`src/rtl/viterbi_path_streamer.sv`:
```
// Captures a decoded Viterbi state path on the rising edge of done_in and streams it
// one state per beat over valid/ready, with switch counting and sticky error flags.
module viterbi_path_streamer #(
    parameter int N  = 16,
    parameter int I  = 3,
    parameter int SW = (I > 1) ? $clog2(I) : 1,
    parameter int LW = $clog2(N)
) (
    input  logic              clk,
    input  logic              rst_n,
    input  logic [N*SW-1:0]   path_in,
    input  logic [LW-1:0]     length_in,
    input  logic              done_in,
    input  logic              clr,
    output logic              busy,
    output logic              m_valid,
    input  logic              m_ready,
    output logic [SW-1:0]     m_state,
    output logic [LW-1:0]     m_index,
    output logic              m_last,
    output logic [LW-1:0]     switch_count,
    output logic              stats_valid,
    output logic              overrun,
    output logic              err_state,
    output logic              err_len
);

    // State  | meaning
    // IDLE   | waiting for a done_in rising edge with a non-zero length
    // STREAM | presenting buffered beats, advancing on each handshake
    typedef enum logic {IDLE, STREAM} state_t;

    // SW+1 bits so the bound is representable even when I is a power of two
    localparam logic [SW:0] I_CODE = (SW+1)'(I);

    state_t            state_q, state_d;
    logic              done_q;
    logic [N*SW-1:0]   path_q;
    logic [LW-1:0]     len_q;
    logic [LW-1:0]     acc_q;
    logic [SW-1:0]     prev_q;
    logic              cap;
    logic              accept;
    logic              is_switch;
    logic              bad_code;
    logic [LW-1:0]     nxt_idx;

    assign cap       = done_in & ~done_q;
    assign busy      = (state_q == STREAM);
    assign m_valid   = (state_q == STREAM);
    assign accept    = m_valid & m_ready;
    assign is_switch = (m_index != '0) && (m_state != prev_q);
    assign bad_code  = ({1'b0, m_state} >= I_CODE);
    assign nxt_idx   = m_index + {{(LW-1){1'b0}}, 1'b1};

    always_ff @(posedge clk or negedge rst_n) begin
        if (!rst_n) state_q <= IDLE;
        else        state_q <= state_d;
    end

    always_comb begin
        state_d = state_q;
        case (state_q)
            IDLE:    if (cap && length_in != '0) state_d = STREAM;
            STREAM:  if (accept && m_last)       state_d = IDLE;
            default: state_d = IDLE;
        endcase
    end

    // Beat outputs are registered: loaded on capture and on each accepted beat.
    always_ff @(posedge clk or negedge rst_n) begin
        if (!rst_n) begin
            done_q       <= 1'b0;
            path_q       <= '0;
            len_q        <= '0;
            acc_q        <= '0;
            prev_q       <= '0;
            m_state      <= '0;
            m_index      <= '0;
            m_last       <= 1'b0;
            switch_count <= '0;
            stats_valid  <= 1'b0;
        end else begin
            done_q      <= done_in;
            stats_valid <= 1'b0;
            if (state_q == IDLE) begin
                if (cap && length_in != '0) begin
                    path_q  <= path_in;
                    len_q   <= length_in;
                    acc_q   <= '0;
                    m_index <= '0;
                    m_state <= path_in[SW-1:0];
                    m_last  <= (length_in == {{(LW-1){1'b0}}, 1'b1});
                end
            end else if (accept) begin
                prev_q <= m_state;
                if (is_switch) acc_q <= acc_q + {{(LW-1){1'b0}}, 1'b1};
                if (m_last) begin
                    switch_count <= acc_q + {{(LW-1){1'b0}}, is_switch};
                    stats_valid  <= 1'b1;
                    m_index      <= '0;
                    m_state      <= '0;
                    m_last       <= 1'b0;
                end else begin
                    m_index <= nxt_idx;
                    m_state <= path_q[nxt_idx*SW +: SW];
                    m_last  <= (nxt_idx == len_q - {{(LW-1){1'b0}}, 1'b1});
                end
            end
        end
    end

    // Sticky flags: a set condition in the same cycle as clr takes priority.
    always_ff @(posedge clk or negedge rst_n) begin
        if (!rst_n) begin
            overrun   <= 1'b0;
            err_state <= 1'b0;
            err_len   <= 1'b0;
        end else begin
            if (cap && state_q == STREAM)                   overrun <= 1'b1;
            else if (clr)                                   overrun <= 1'b0;
            if (accept && bad_code)                         err_state <= 1'b1;
            else if (clr)                                   err_state <= 1'b0;
            if (cap && state_q == IDLE && length_in == '0)  err_len <= 1'b1;
            else if (clr)                                   err_len <= 1'b0;
        end
    end

endmodule

```
`config.mk`:
```
export PLATFORM = asap7
export DESIGN_NAME = viterbi_path_streamer
export DESIGN_NICKNAME = d
export VERILOG_FILES = /design/src/rtl/viterbi_path_streamer.sv
export SDC_FILE = /design/constraint.sdc
export NUM_CORES = 1
export LEC_CHECK = 0
export BUFFER_PORTS_ARGS = -buffer_cell BUFx4_ASAP7_75t_R
export CAP_MARGIN = 25
export CORE_ASPECT_RATIO = 0.7
export CORE_MARGIN = 2
export CORE_UTILIZATION = 45
export CORNER = TC
export CTS_BUF_LIST = BUFx4_ASAP7_75t_R BUFx8_ASAP7_75t_R
export CTS_CLUSTER_DIAMETER = 5
export DETAILED_ROUTE_END_ITERATION = 10
export PLACE_DENSITY_LB_ADDON = 0.2
export SYNTH_ARGS = -nofsm -noshare
export SYNTH_HDL_FRONTEND = slang
export SYNTH_SLANG_ARGS = --single-unit
```
`constraint.sdc`:
```
# times in ps, capacitances in fF
create_clock -name clk -period 330 [get_ports clk]
set_input_delay 66 -clock clk [delete_from_list [all_inputs] [get_ports clk]]
set_output_delay 66 -clock clk [all_outputs]
set_load 1 [all_outputs]
```
==> reports/metrics.csv, run 1 <==
stage,metric,value,unit
global_route,grt_usage,0.06180,
timing,clock.fmax,3.212,GHz
clock_network,clkTransAtPathRegs,21,ps
synthesis,ys_seq_area_frac,0.4698,
hold_path,min_from,done_in,
worst_setup_path,worstPathArrival,245,ps
timing,slew_headroom,0.5093,
final_layout,drive_gt1_frac,0.2848,
detailed_routing,drcViolationCount,0,
synthesis,synth.top_cell.area_share,0.4698,
global_route,grt_overflow,0,
power_and_ir_drop,p_per_area,17810,mW/mm2
timing,fin_crit,311.3,ps
clock_network,cts_setup_buffers,0,
detailed_routing,postRouteAntennaNets,0,
timing,fin_setup_tns,0,ps
worst_setup_path,crit_chain,"BUFx6f, INVx2, BUFx4",
worst_setup_path,endpoint_kind,primary output,
final_layout,instances_no_fill,515,
placed_design,hpwlAfterDp,768.4,um
final_layout,n_antenna_cell,0,
worst_setup_path,r2r-start,busy,
clock_network,insertion_delay,61,ps
hold_path,holdPathEnd,done_q,
synthesis,synth_area_leaders,"DFFASRHQNx1 47%, AO21x1 10%, AND3x1 5.1%",
hold_path,min_path_cells,1,
synthesis,synth_area,47.60,um2
synthesis,synth_cell_types,39,
timing,grt_setup_unrepaired,false,
final_layout,fin_nets,489,
power_and_ir_drop,peakVddDrop,3.779,mV
placed_design,dp.cells,499,
worst_setup_path,critPathMaxFanout,30,
floorplan,rows,31,
hold_path,hold_path.class,input pin to register,
power_and_ir_drop,power,1.035,mW
final_layout,stdcell_area,58.09,um2
synthesis,avgSynthCellArea,0.1421,um2
clock_network,hold_buffers,0,
detailed_routing,routed_wirelength,1011,um
timing,period_share,0.9434,
floorplan,floorplan.die.height,12.61,um
global_route,grt_max_degree,60,
placed_design,numPortBuffers,57,
final_layout,syn_to_final_growth,22.02,%
timing,fin_skew,3.853,ps
floorplan,dieArea,205.4,um2
synthesis,synth_area_leader_cell,DFFASRHQNx1,
power_and_ir_drop,p_leak,41.39,nW
global_route,grt_pass1_wl,1631,um
synthesis,synth-seq-cells,59,
status,status,finished clean,
detailed_routing,drt_iter0_markers,86,
clock_network,cts_resized,0,
worst_setup_path,cpMaxStageDelayCell,DFFASRHQNx1,
clock_network,clockRootBuffer,BUFx4,
floorplan,num_io_pins,58,
clock_network,cts_tree,done,
detailed_routing,routed_via_density,6.590,
detailed_routing,wl_per_cell,1.963,um
worst_setup_path,reg2reg_slack,44,ps
worst_setup_path,r2r_end,path_q[18],
floorplan,core-area,102.1,um2
worst_setup_path,critical_path_class,register to primary output,
detailed_routing,via_count,3394,
clock_network,cts_max_level,3,
global_route,grt_pass1_vias,3125,
job,cap_violations,0,
worst_setup_path,worst-endpoint-required,264,ps
placed_design,place_area,56.63,um2
clock_network,numCtsBuffers,9,
floorplan,dieWidth,16.29,um
timing,setup_violations,0,
synthesis,netlist_instances,335,
synthesis,ys_warn_count,1,
timing,worst_pin_slew,157.0,ps
worst_setup_path,startpoint_type,register,
placed_design,routabilityCongestion,0.5543,
clock_network,cts.sinks,59,
worst_setup_path,worstRegToRegCells,4,
timing,slew_viol_final,0,
clock_network,cts_max_path_buffers,2,
timing,hold_viol_final,0,
floorplan,start_util,0.4660,
detailed_routing,first_pass_iters,4,
worst_setup_path,crit_path_max_incr_delay,75,ps
-- stage by stage --
| step | hold slack, ps | setup slack (ps) | util |
|---|---|---|---|
| finish | 11.91 | 18.69 | 0.5687 |
| global placement | 57.29 | 40.36 | 0.5544 |
| floorplan | 44.84 | 71.23 | - |
| global route | 7.642 | 9.166 | 0.5687 |
| CTS | 10.07 | 22.59 | 0.5687 |
| detailed placement | 56.74 | 37.53 | 0.5544 |
-- power breakdown --
| part | switching [mW] | internal [mW] |
|---|---|---|
| clock network | 0.0775 | 0.0638 |
| logic | 0.228 | 0.261 |
| registers | 0.0724 | 0.332 |
-- synth_stat cells --
| library cell | n |
|---|---|
| OR4x2 | 1 |
| OA21x2 | 5 |
| AO32x1 | 8 |
| NOR2x1 | 22 |
| NOR3x1 | 1 |
| BUFx4f | 2 |
| XNOR2x2 | 7 |
| OA22x2 | 1 |
| AO221x2 | 1 |
| OAI22x1 | 1 |
| TIEHIx1 | 1 |
| XNOR2x1 | 2 |
| BUFx4 | 1 |
| AND4x1 | 1 |
| DFFASRHQNx1 | 59 |
| OAI21x1 | 9 |
| OR4x1 | 2 |
| INVx8 | 1 |
| BUFx2 | 11 |
| INVx2 | 3 |
| NAND2x1 | 18 |
| OR2x2 | 3 |
| BUFx6f | 4 |
| AOI21x1 | 2 |
| AO21x1 | 57 |
| AO221x1 | 1 |
| AND2x2 | 10 |
| AND5x1 | 2 |
| AND3x1 | 28 |
| OA211x2 | 8 |
| AO22x1 | 2 |
| OR3x1 | 11 |
| BUFx3 | 4 |
| NAND2x2 | 1 |
| INVx1 | 39 |
| OA31x2 | 3 |
| AND4x2 | 1 |
| BUFx8 | 1 |
| XOR2x2 | 1 |
-- worst max path at each step --
| stage | slack [ps] | startpoint | endpoint |
|---|---|---|---|
| floorplan | 71 | m_index[2] | m_last |
| detailed placement | 38 | done_in | m_index[2] |
| CTS | 23 | m_index[0] | m_index[0] |
| global placement | 40 | done_in | m_index[2] |
| global route | 9 | m_index[0] | m_index[0] |
| finish | 19 | m_index[0] | m_index[0] |
-- per-layer routing --
layer,GRT usage,vias to the layer above,routed length [um]
M1,-,1295,-
M2,0.1514,1832,406
M3,0.1056,226,440
M4,0.02795,41,125
M5,0.02040,0,39
M6,0,0,0
M7,0,-,0
-- cell type report --
cell class | count | area (um2)
fill | 548 | 44.06
sequential | 59 | 22.37
multi-input combinational | 209 | 20.92
timing repair buffer | 67 | 6.926
tie | 59 | 2.581
inverter | 43 | 2.027
tap | 62 | 1.808
clock buffer | 10 | 1.094
clock inverter | 6 | 0.3645
-- critical path, delay by kind of cell, from the launching register on --
| family | cells | cell delay, ps |
|---|---|---|
| buffers and inverters | 3 | 99 |
| DFF | 1 | 75 |
-- placed cells by master (no fill, tap or decap), drive strengths merged --
| master | synthesis | routed |
|---|---|---|
| AO32 | 8 | 8 |
| NAND2 | 19 | 19 |
| AOI21 | 2 | 2 |
| OAI21 | 9 | 9 |
| OA22 | 1 | 1 |
| NOR3 | 1 | 1 |
| OA31 | 3 | 3 |
| AO22 | 2 | 2 |
| OR3 | 11 | 11 |
| AND5 | 2 | 2 |
| AO221 | 2 | 2 |
| OA21 | 5 | 5 |
| INV | 43 | 49 |
| OA211 | 8 | 8 |
| XOR2 | 1 | 1 |
| AND4 | 2 | 2 |
| AND3 | 28 | 28 |
| AO21 | 57 | 57 |
| AND2 | 10 | 10 |
| TIEHI | 1 | 59 |
| NOR2 | 22 | 22 |
| OR4 | 3 | 3 |
| XNOR2 | 9 | 9 |
| OR2 | 3 | 3 |
| OAI22 | 1 | 1 |
| BUF | 23 | 77 |
| DFFASRHQN | 59 | 59 |
-- registers in the layout (all words and copies together) (netlist names) --
signal        cells
acc_q             4
busy              1
done_q            1
err_len           1
err_state         1
len_q             4
m_index           4
m_last            1
m_state           2
overrun           1
path_q           32
prev_q            2
stats_valid       1
switch_count      4
-- logic make-up after synthesis --
logic type / share of synthesized area
compound gates: 0.2135
buf+inv: 0.08974
other cells: 0.0009188
xor+xnor: 0.03430
flops: 0.4698
simple gates: 0.1917
No activity file was read; power rests on OpenSTA's default activity.
==> inputs of run 2 (changes only) <==
--- a/config.mk
+++ b/config.mk
@@ -7,7 +7,7 @@
 export LEC_CHECK = 0
 export BUFFER_PORTS_ARGS = -buffer_cell BUFx4_ASAP7_75t_R
 export CAP_MARGIN = 25
-export CORE_ASPECT_RATIO = 0.7
+export CORE_ASPECT_RATIO = 1.2
 export CORE_MARGIN = 2
 export CORE_UTILIZATION = 45
 export CORNER = TC
==> constraint.sdc (replaced) <==
# times in ps, capacitances in fF
create_clock -name clk -period 280 [get_ports clk]
set_input_delay 56 -clock clk [delete_from_list [all_inputs] [get_ports clk]]
set_output_delay 56 -clock clk [all_outputs]
set_load 1 [all_outputs]
==> run 2 against run 1 <==
Effect of this change: design area increased by 4.5%; combinational power grew 27%; routed wire length fell by 1.3%; first-iteration DRC count up 34%; worst setup slack lost 10 ps; register-to-register slack worse by 34 ps; critical path depth stayed put; global-route usage fell by 0.15 points; highest routed layer unchanged.
==> reports/metrics.csv, run 2 (synthesis results as in run 1) <==
stage,metric,value,unit,change
final_layout,largest_reg_flops,32,,unchanged
floorplan,start_util,0.4630,,-0.003041
final_layout,syn_to_final_growth,27.53,%,
detailed_routing,drt_iter0_markers,115,,+34%
timing,period_share,0.9692,,
final_layout,layout_common_cells,"69 x BUFx4, 59 x DFFASRHQNx1, 59 x TIEHIx1",,
hold_path,min_from,clr,,
timing,setup_violations,0,,unchanged
floorplan,rows,41,,+32%
detailed_routing,first_pass_iters,2,,-2
timing,fin_skew,3.456,ps,-0.3968 ps
floorplan,floorplan.die.height,15.27,um,+21%
floorplan,dieArea,204.4,um2,-0.47%
placed_design,dp.cells,529,,+6.0%
worst_setup_path,worstPathArrival,215,ps,-30 ps
worst_setup_path,critical_path_class,register to primary output,,
timing,fin_setup_tns,0,ps,unchanged
global_route,grt_max_degree,60,,unchanged
final_layout,seq_area,22.37,um2,unchanged
worst_setup_path,r2r_end,m_state[1],,
clock_network,clockRootBuffer,BUFx4,,
power_and_ir_drop,seqPwrFrac,0.366,,-0.024
worst_setup_path,r2r-start,m_index[2],,
hold_path,hold_path.class,input pin to register,,
timing,holdWs,9.752,ps,-2.154 ps
timing,slew_headroom,0.5140,,+0.004650
worst_setup_path,cpMaxStageDelayCell,DFFASRHQNx1,,
final_layout,fillers,572,,+4.4%
timing,fin_crit,271.4,ps,
placed_design,numPortBuffers,57,,unchanged
global_route,grt_pass1_wl,1603,um,-1.7%
clock_network,clkTransAtPathRegs,20,ps,about the same
job,cap_violations,0,,unchanged
floorplan,dieWidth,13.39,um,-18%
timing,grt_setup_unrepaired,false,,
detailed_routing,via_count,3491,,+2.9%
timing,clock.fmax,3.685,GHz,
final_layout,final_common_cell,BUFx4,,
worst_setup_path,critical_path.startpoint,m_index[0],,
worst_setup_path,critPathTopFamily,buffers and inverters,,
worst_setup_path,endpoint_kind,primary output,,
placed_design,hpwlAfterDp,776.1,um,+1.0%
clock_network,numCtsBuffers,9,,unchanged
worst_setup_path,reg2reg_slack,10,ps,-34 ps
timing,worst_pin_slew,155.5,ps,-1.488 ps
power_and_ir_drop,switching_share,0.3470,,-0.01833
final_layout,stdcell_area,60.71,um2,+4.5%
worst_setup_path,worstRegToRegCells,6,,+2
clock_network,cts_tree,done,,
final_layout,instances_no_fill,553,,+7.4%
power_and_ir_drop,p_per_area,21310,mW/mm2,+20%
power_and_ir_drop,pwr-share-comb,0.480,,+0.007
worst_setup_path,startpoint_type,register,,
clock_network,cts.sinks,59,,unchanged
detailed_routing,postRouteAntennaNets,0,,unchanged
power_and_ir_drop,power,1.294,mW,+25%
status,status,finished clean,,
floorplan,core-area,102.8,um2,+0.66%
timing,hold_viol_final,0,,unchanged
final_layout,multiInputGateArea,20.92,um2,unchanged
placed_design,routabilityCongestion,0.5650,,+1.9%
worst_setup_path,crit_chain,"BUFx6f, INVx2, BUFx4",,
detailed_routing,wl_per_cell,1.805,um,-8.1%
placed_design,place_area,58.15,um2,+2.7%
worst_setup_path,path_buf_inv,3,,unchanged
final_layout,top_register,path_q,,
final_layout,drive_gt1_frac,0.3121,,+0.02733
worst_setup_path,worst-endpoint-required,224,ps,-40 ps
hold_path,holdPathEnd,err_len,,
final_layout,final_core_util,0.5905,,+0.02182
clock_network,cts_max_path_buffers,2,,unchanged
clock_network,cts_max_level,3,,unchanged
placed_design,dp_slack,12.43,ps,-25.10 ps
power_and_ir_drop,peakVddDrop,6.604,mV,+75%
final_layout,n_antenna_cell,0,,unchanged
worst_setup_path,crit_path_max_incr_delay,75,ps,about the same
detailed_routing,drcViolationCount,0,,unchanged
global_route,grt_usage,0.06033,,-0.001467
timing,slew_viol_final,0,,unchanged
power_and_ir_drop,p_leak,44.87,nW,+8.4%
clock_network,insertion_delay,61,ps,about the same
power_and_ir_drop,clockPowerShare,0.154,,+0.017
power_and_ir_drop,internal_power,844.7,uW,+29%
worst_setup_path,critPathMaxFanout,9,,-70%
detailed_routing,routed_via_density,6.313,,-4.2%
hold_path,min_path_cells,2,,+1
timing,fin_ws,8.630,ps,-10.06 ps
global_route,grt_overflow,0,,unchanged
final_layout,fin_nets,507,,+3.7%
floorplan,num_io_pins,58,,unchanged
power_and_ir_drop,p_sw,448.9,uW,+19%
detailed_routing,routed_wirelength,998,um,-1.3%
global_route,grt_pass1_vias,3347,,+7.1%
==> run 2: cell types whose count changed in the layout (fill, tap and decap cells not counted) <==
| cell | delta |
|---|---|
| BUFx3 | +15 |
| INVx2 | -5 |
| BUFx4 | +3 |
| BUFx6f | +2 |
| BUFx8 | +2 |
| BUFx2 | +1 |
==> run 2: worst max-delay path by stage <==
stage	endpoint	slack (ps)	cells past startpoint
after floorplan	m_last	21	7
after global placement	m_state[1]	15	6
after detailed placement	m_state[0]	12	6
after CTS	m_index[0]	5	3
after global routing	m_index[0]	1	3
final	m_index[0]	9	3
==> run 2: power by group through the flow <==
stage	combinational, mW	sequential (mW)	clock [mW]
after floorplan	0.493	0.466	0
after global placement	0.598	0.480	0
after detailed placement	0.602	0.481	0
after CTS	0.609	0.474	0.201
after global routing	0.653	0.481	0.209
final	0.621	0.473	0.200
==> run 2: timing repair <==
item / in CTS / in global routing
gates cloned: 0 / 0
resized for setup: 0 / 0
hold buffers: 0 / 1
setup buffers: 2 / 5
endpoints found under the hold margin: 0 / 1
endpoints found under the setup margin: 1 / 2
==> run 2: per-layer routing <==
metal,global-route usage,routed length (um),vias to the layer above
M1,-,-,1331
M2,0.1181,344,1927
M3,0.1272,512,186
M4,0.02014,85,47
M5,0.02890,55,0
M6,0,0,0
M7,0,0,-
==> run 2: layout make-up <==
cell class                      count  area share
Sequential cell                    59      0.3684
Multi-Input combinational cell    209      0.3446
Timing Repair Buffer               85      0.1417
Tie cell                           59     0.04251
Tap cell                           82     0.03939
Inverter                           43     0.03338
Clock buffer                       15     0.02882
Clock inverter                      1    0.001201
==> inputs of run 3 (changes only) <==
--- a/config.mk
+++ b/config.mk
@@ -14,7 +14,7 @@
 export CTS_BUF_LIST = BUFx4_ASAP7_75t_R BUFx8_ASAP7_75t_R
 export CTS_CLUSTER_DIAMETER = 5
 export DETAILED_ROUTE_END_ITERATION = 10
-export PLACE_DENSITY_LB_ADDON = 0.2
+export PLACE_DENSITY = 0.7
 export SYNTH_ARGS = -nofsm -noshare
 export SYNTH_HDL_FRONTEND = slang
 export SYNTH_SLANG_ARGS = --single-unit
==> run 3 against run 2 <==
Effect of this change: die area unchanged; routed wire length decreased by 0.50%; total power decreased by 1.6%; critical endpoint is now m_last.
==> reports/metrics.csv, run 3 (synthesis results as in run 1) <==
stage,metric,value,unit,change
status,status,finished clean,,
clock_network,numCtsBuffers,9,,unchanged
clock_network,cts_max_level,3,,unchanged
global_route,grt_overflow,0,,unchanged
final_layout,syn_to_final_growth,26.83,%,
power_and_ir_drop,seqPwrFrac,0.371,,+0.005
worst_setup_path,worst-endpoint-required,323,ps,+99 ps
global_route,grt_pass1_wl,1573,um,-1.9%
floorplan,core-area,102.8,um2,unchanged
clock_network,cts.sinks,59,,unchanged
final_layout,multiInputGateArea,20.92,um2,unchanged
timing,slew_viol_final,0,,unchanged
worst_setup_path,startpoint_type,register,,
detailed_routing,first_pass_iters,3,,+1
worst_setup_path,worstPathArrival,319,ps,+103 ps
clock_network,clkTransAtPathRegs,20,ps,about the same
detailed_routing,postRouteAntennaNets,0,,unchanged
worst_setup_path,critPathMaxFanout,7,,-2
placed_design,numPortBuffers,57,,unchanged
timing,setup_violations,0,,unchanged
floorplan,floorplan.die.height,15.27,um,unchanged
power_and_ir_drop,p_leak,44.15,nW,-1.6%
floorplan,dieArea,204.4,um2,unchanged
power_and_ir_drop,switching_share,0.3485,,+0.001493
timing,fin_crit,275.4,ps,+4.033 ps
worst_setup_path,endpoint_kind,register,,
detailed_routing,drt_iter0_markers,66,,-43%
global_route,grt_max_degree,60,,unchanged
timing,hold_viol_final,0,,unchanged
final_layout,final_core_util,0.5872,,-0.003262
power_and_ir_drop,clockPowerShare,0.147,,-0.007
final_layout,seq_area,22.37,um2,unchanged
detailed_routing,wl_per_cell,1.802,um,-0.14%
floorplan,num_io_pins,58,,unchanged
final_layout,largest_reg_flops,32,,unchanged
clock_network,cts_max_path_buffers,2,,unchanged
floorplan,start_util,0.4630,,unchanged
floorplan,dieWidth,13.39,um,unchanged
placed_design,hpwlAfterDp,770.2,um,-0.76%
worst_setup_path,critical_path_class,register to register,,
detailed_routing,routed_wirelength,993,um,-0.50%
power_and_ir_drop,p_sw,443.6,uW,-1.2%
timing,clock.fmax,3.631,GHz,-1.5%
power_and_ir_drop,p_per_area,21080,mW/mm2,-1.1%
timing,holdWs,9.069,ps,-0.6830 ps
floorplan,rows,41,,unchanged
final_layout,n_antenna_cell,0,,unchanged
power_and_ir_drop,internal_power,829.2,uW,-1.8%
global_route,grt_usage,0.05972,,-0.0006093
power_and_ir_drop,pwr-share-comb,0.482,,+0.002
timing,worst_pin_slew,163.1,ps,+7.549 ps
timing,period_share,0.9836,,+0.01440
job,cap_violations,0,,unchanged
global_route,grt_pass1_vias,3175,,-5.1%
final_layout,fillers,554,,-3.1%
detailed_routing,drcViolationCount,0,,unchanged
clock_network,cts_tree,done,,
clock_network,clockRootBuffer,BUFx4,,
timing,fin_skew,3.402,ps,-0.05411 ps
final_layout,layout_common_cells,"69 x BUFx4, 59 x DFFASRHQNx1, 59 x TIEHIx1",,
power_and_ir_drop,peakVddDrop,6.537,mV,-1.0%
detailed_routing,via_count,3411,,-2.3%
timing,slew_headroom,0.4904,,-0.02359
final_layout,top_register,path_q,,
detailed_routing,routed_via_density,6.191,,-1.9%
hold_path,hold_path.class,input pin to register,,
timing,grt_setup_unrepaired,true,,
final_layout,final_common_cell,BUFx4,,
placed_design,routabilityCongestion,0.5700,,+0.88%
final_layout,drive_gt1_frac,0.3092,,-0.002933
clock_network,insertion_delay,60,ps,about the same
final_layout,fin_nets,505,,-0.39%
[run 3: cell types whose count changed in the layout (fill, tap and decap cells not counted), sizes merged]
cell,previous run,this run
BUF,100,97
INV,44,45
[run 3: metal layers]
| metal | wire [um] | up-vias | track usage |
|---|---|---|---|
| M7 | 0 | - | 0 |
| M1 | - | 1328 | - |
| M4 | 90 | 43 | 0.02459 |
| M2 | 354 | 1862 | 0.1214 |
| M6 | 0 | 0 | 0 |
| M5 | 51 | 0 | 0.02511 |
| M3 | 495 | 178 | 0.1210 |
[run 3: stage by stage]
step	cells	area, um2	worst slack [ps]	power [mW]	setup TNS, ps
floorplan	393	50.14	21.23	0.9593	0
global placement	530	58.23	6.997	1.076	0
detailed placement	530	58.23	6.336	1.083	0
CTS	549	60.17	2.835	1.274	0
global route	551	60.38	-1.739	1.322	-1.739
finish	551	60.38	4.597	1.273	0
[run 3: path summary, 6_finish.rpt]
path,slack [ps],endpoint,startpoint,cells past startpoint
setup / recovery,5,m_last,m_index[0],6
hold / removal,9,err_len,clr,2
setup reg to reg,5,m_last,m_index[0],6
hold reg to reg,59,err_len,err_len,1
max in group asynchronous,216,path_q[29],rst_n,1
min in group asynchronous,18,path_q[17],rst_n,1
[run 3: power by group through the flow]
stage | Sequential, mW | Clock [mW] | Combinational (mW)
finish | 0.472 | 0.187 | 0.614
global route | 0.479 | 0.198 | 0.645
CTS | 0.473 | 0.188 | 0.613
detailed placement | 0.479 | 0 | 0.604
global placement | 0.478 | 0 | 0.599
floorplan | 0.466 | 0 | 0.493
[run 3: final cells by class]
class	instances	share of cell area
clock buffers	14	0.02608
clock inverters	2	0.001932
inverters	43	0.03381
multi-input cells	209	0.3465
flip-flops and latches	59	0.3704
well taps	82	0.03960
tie cells	59	0.04274
repair buffers	83	0.1389
[run 3: repair_timing]
item                       4_1_cts  5_1_grt
pin swaps                        0        1
hold endpoints to repair         0        1
hold buffers                     0        1
setup buffers                    2        1
resized for setup                0        2
setup endpoints to repair        1        3
cloned                           1        0
[run 3: worst max-delay path, stage by stage, from the launching register on]
cell         delay [ps]
DFFASRHQNx1          78
BUFx3                31
OAI21x1              24
NAND2x2              34
AND5x1               45
OA21x2               22
OA22x2               21
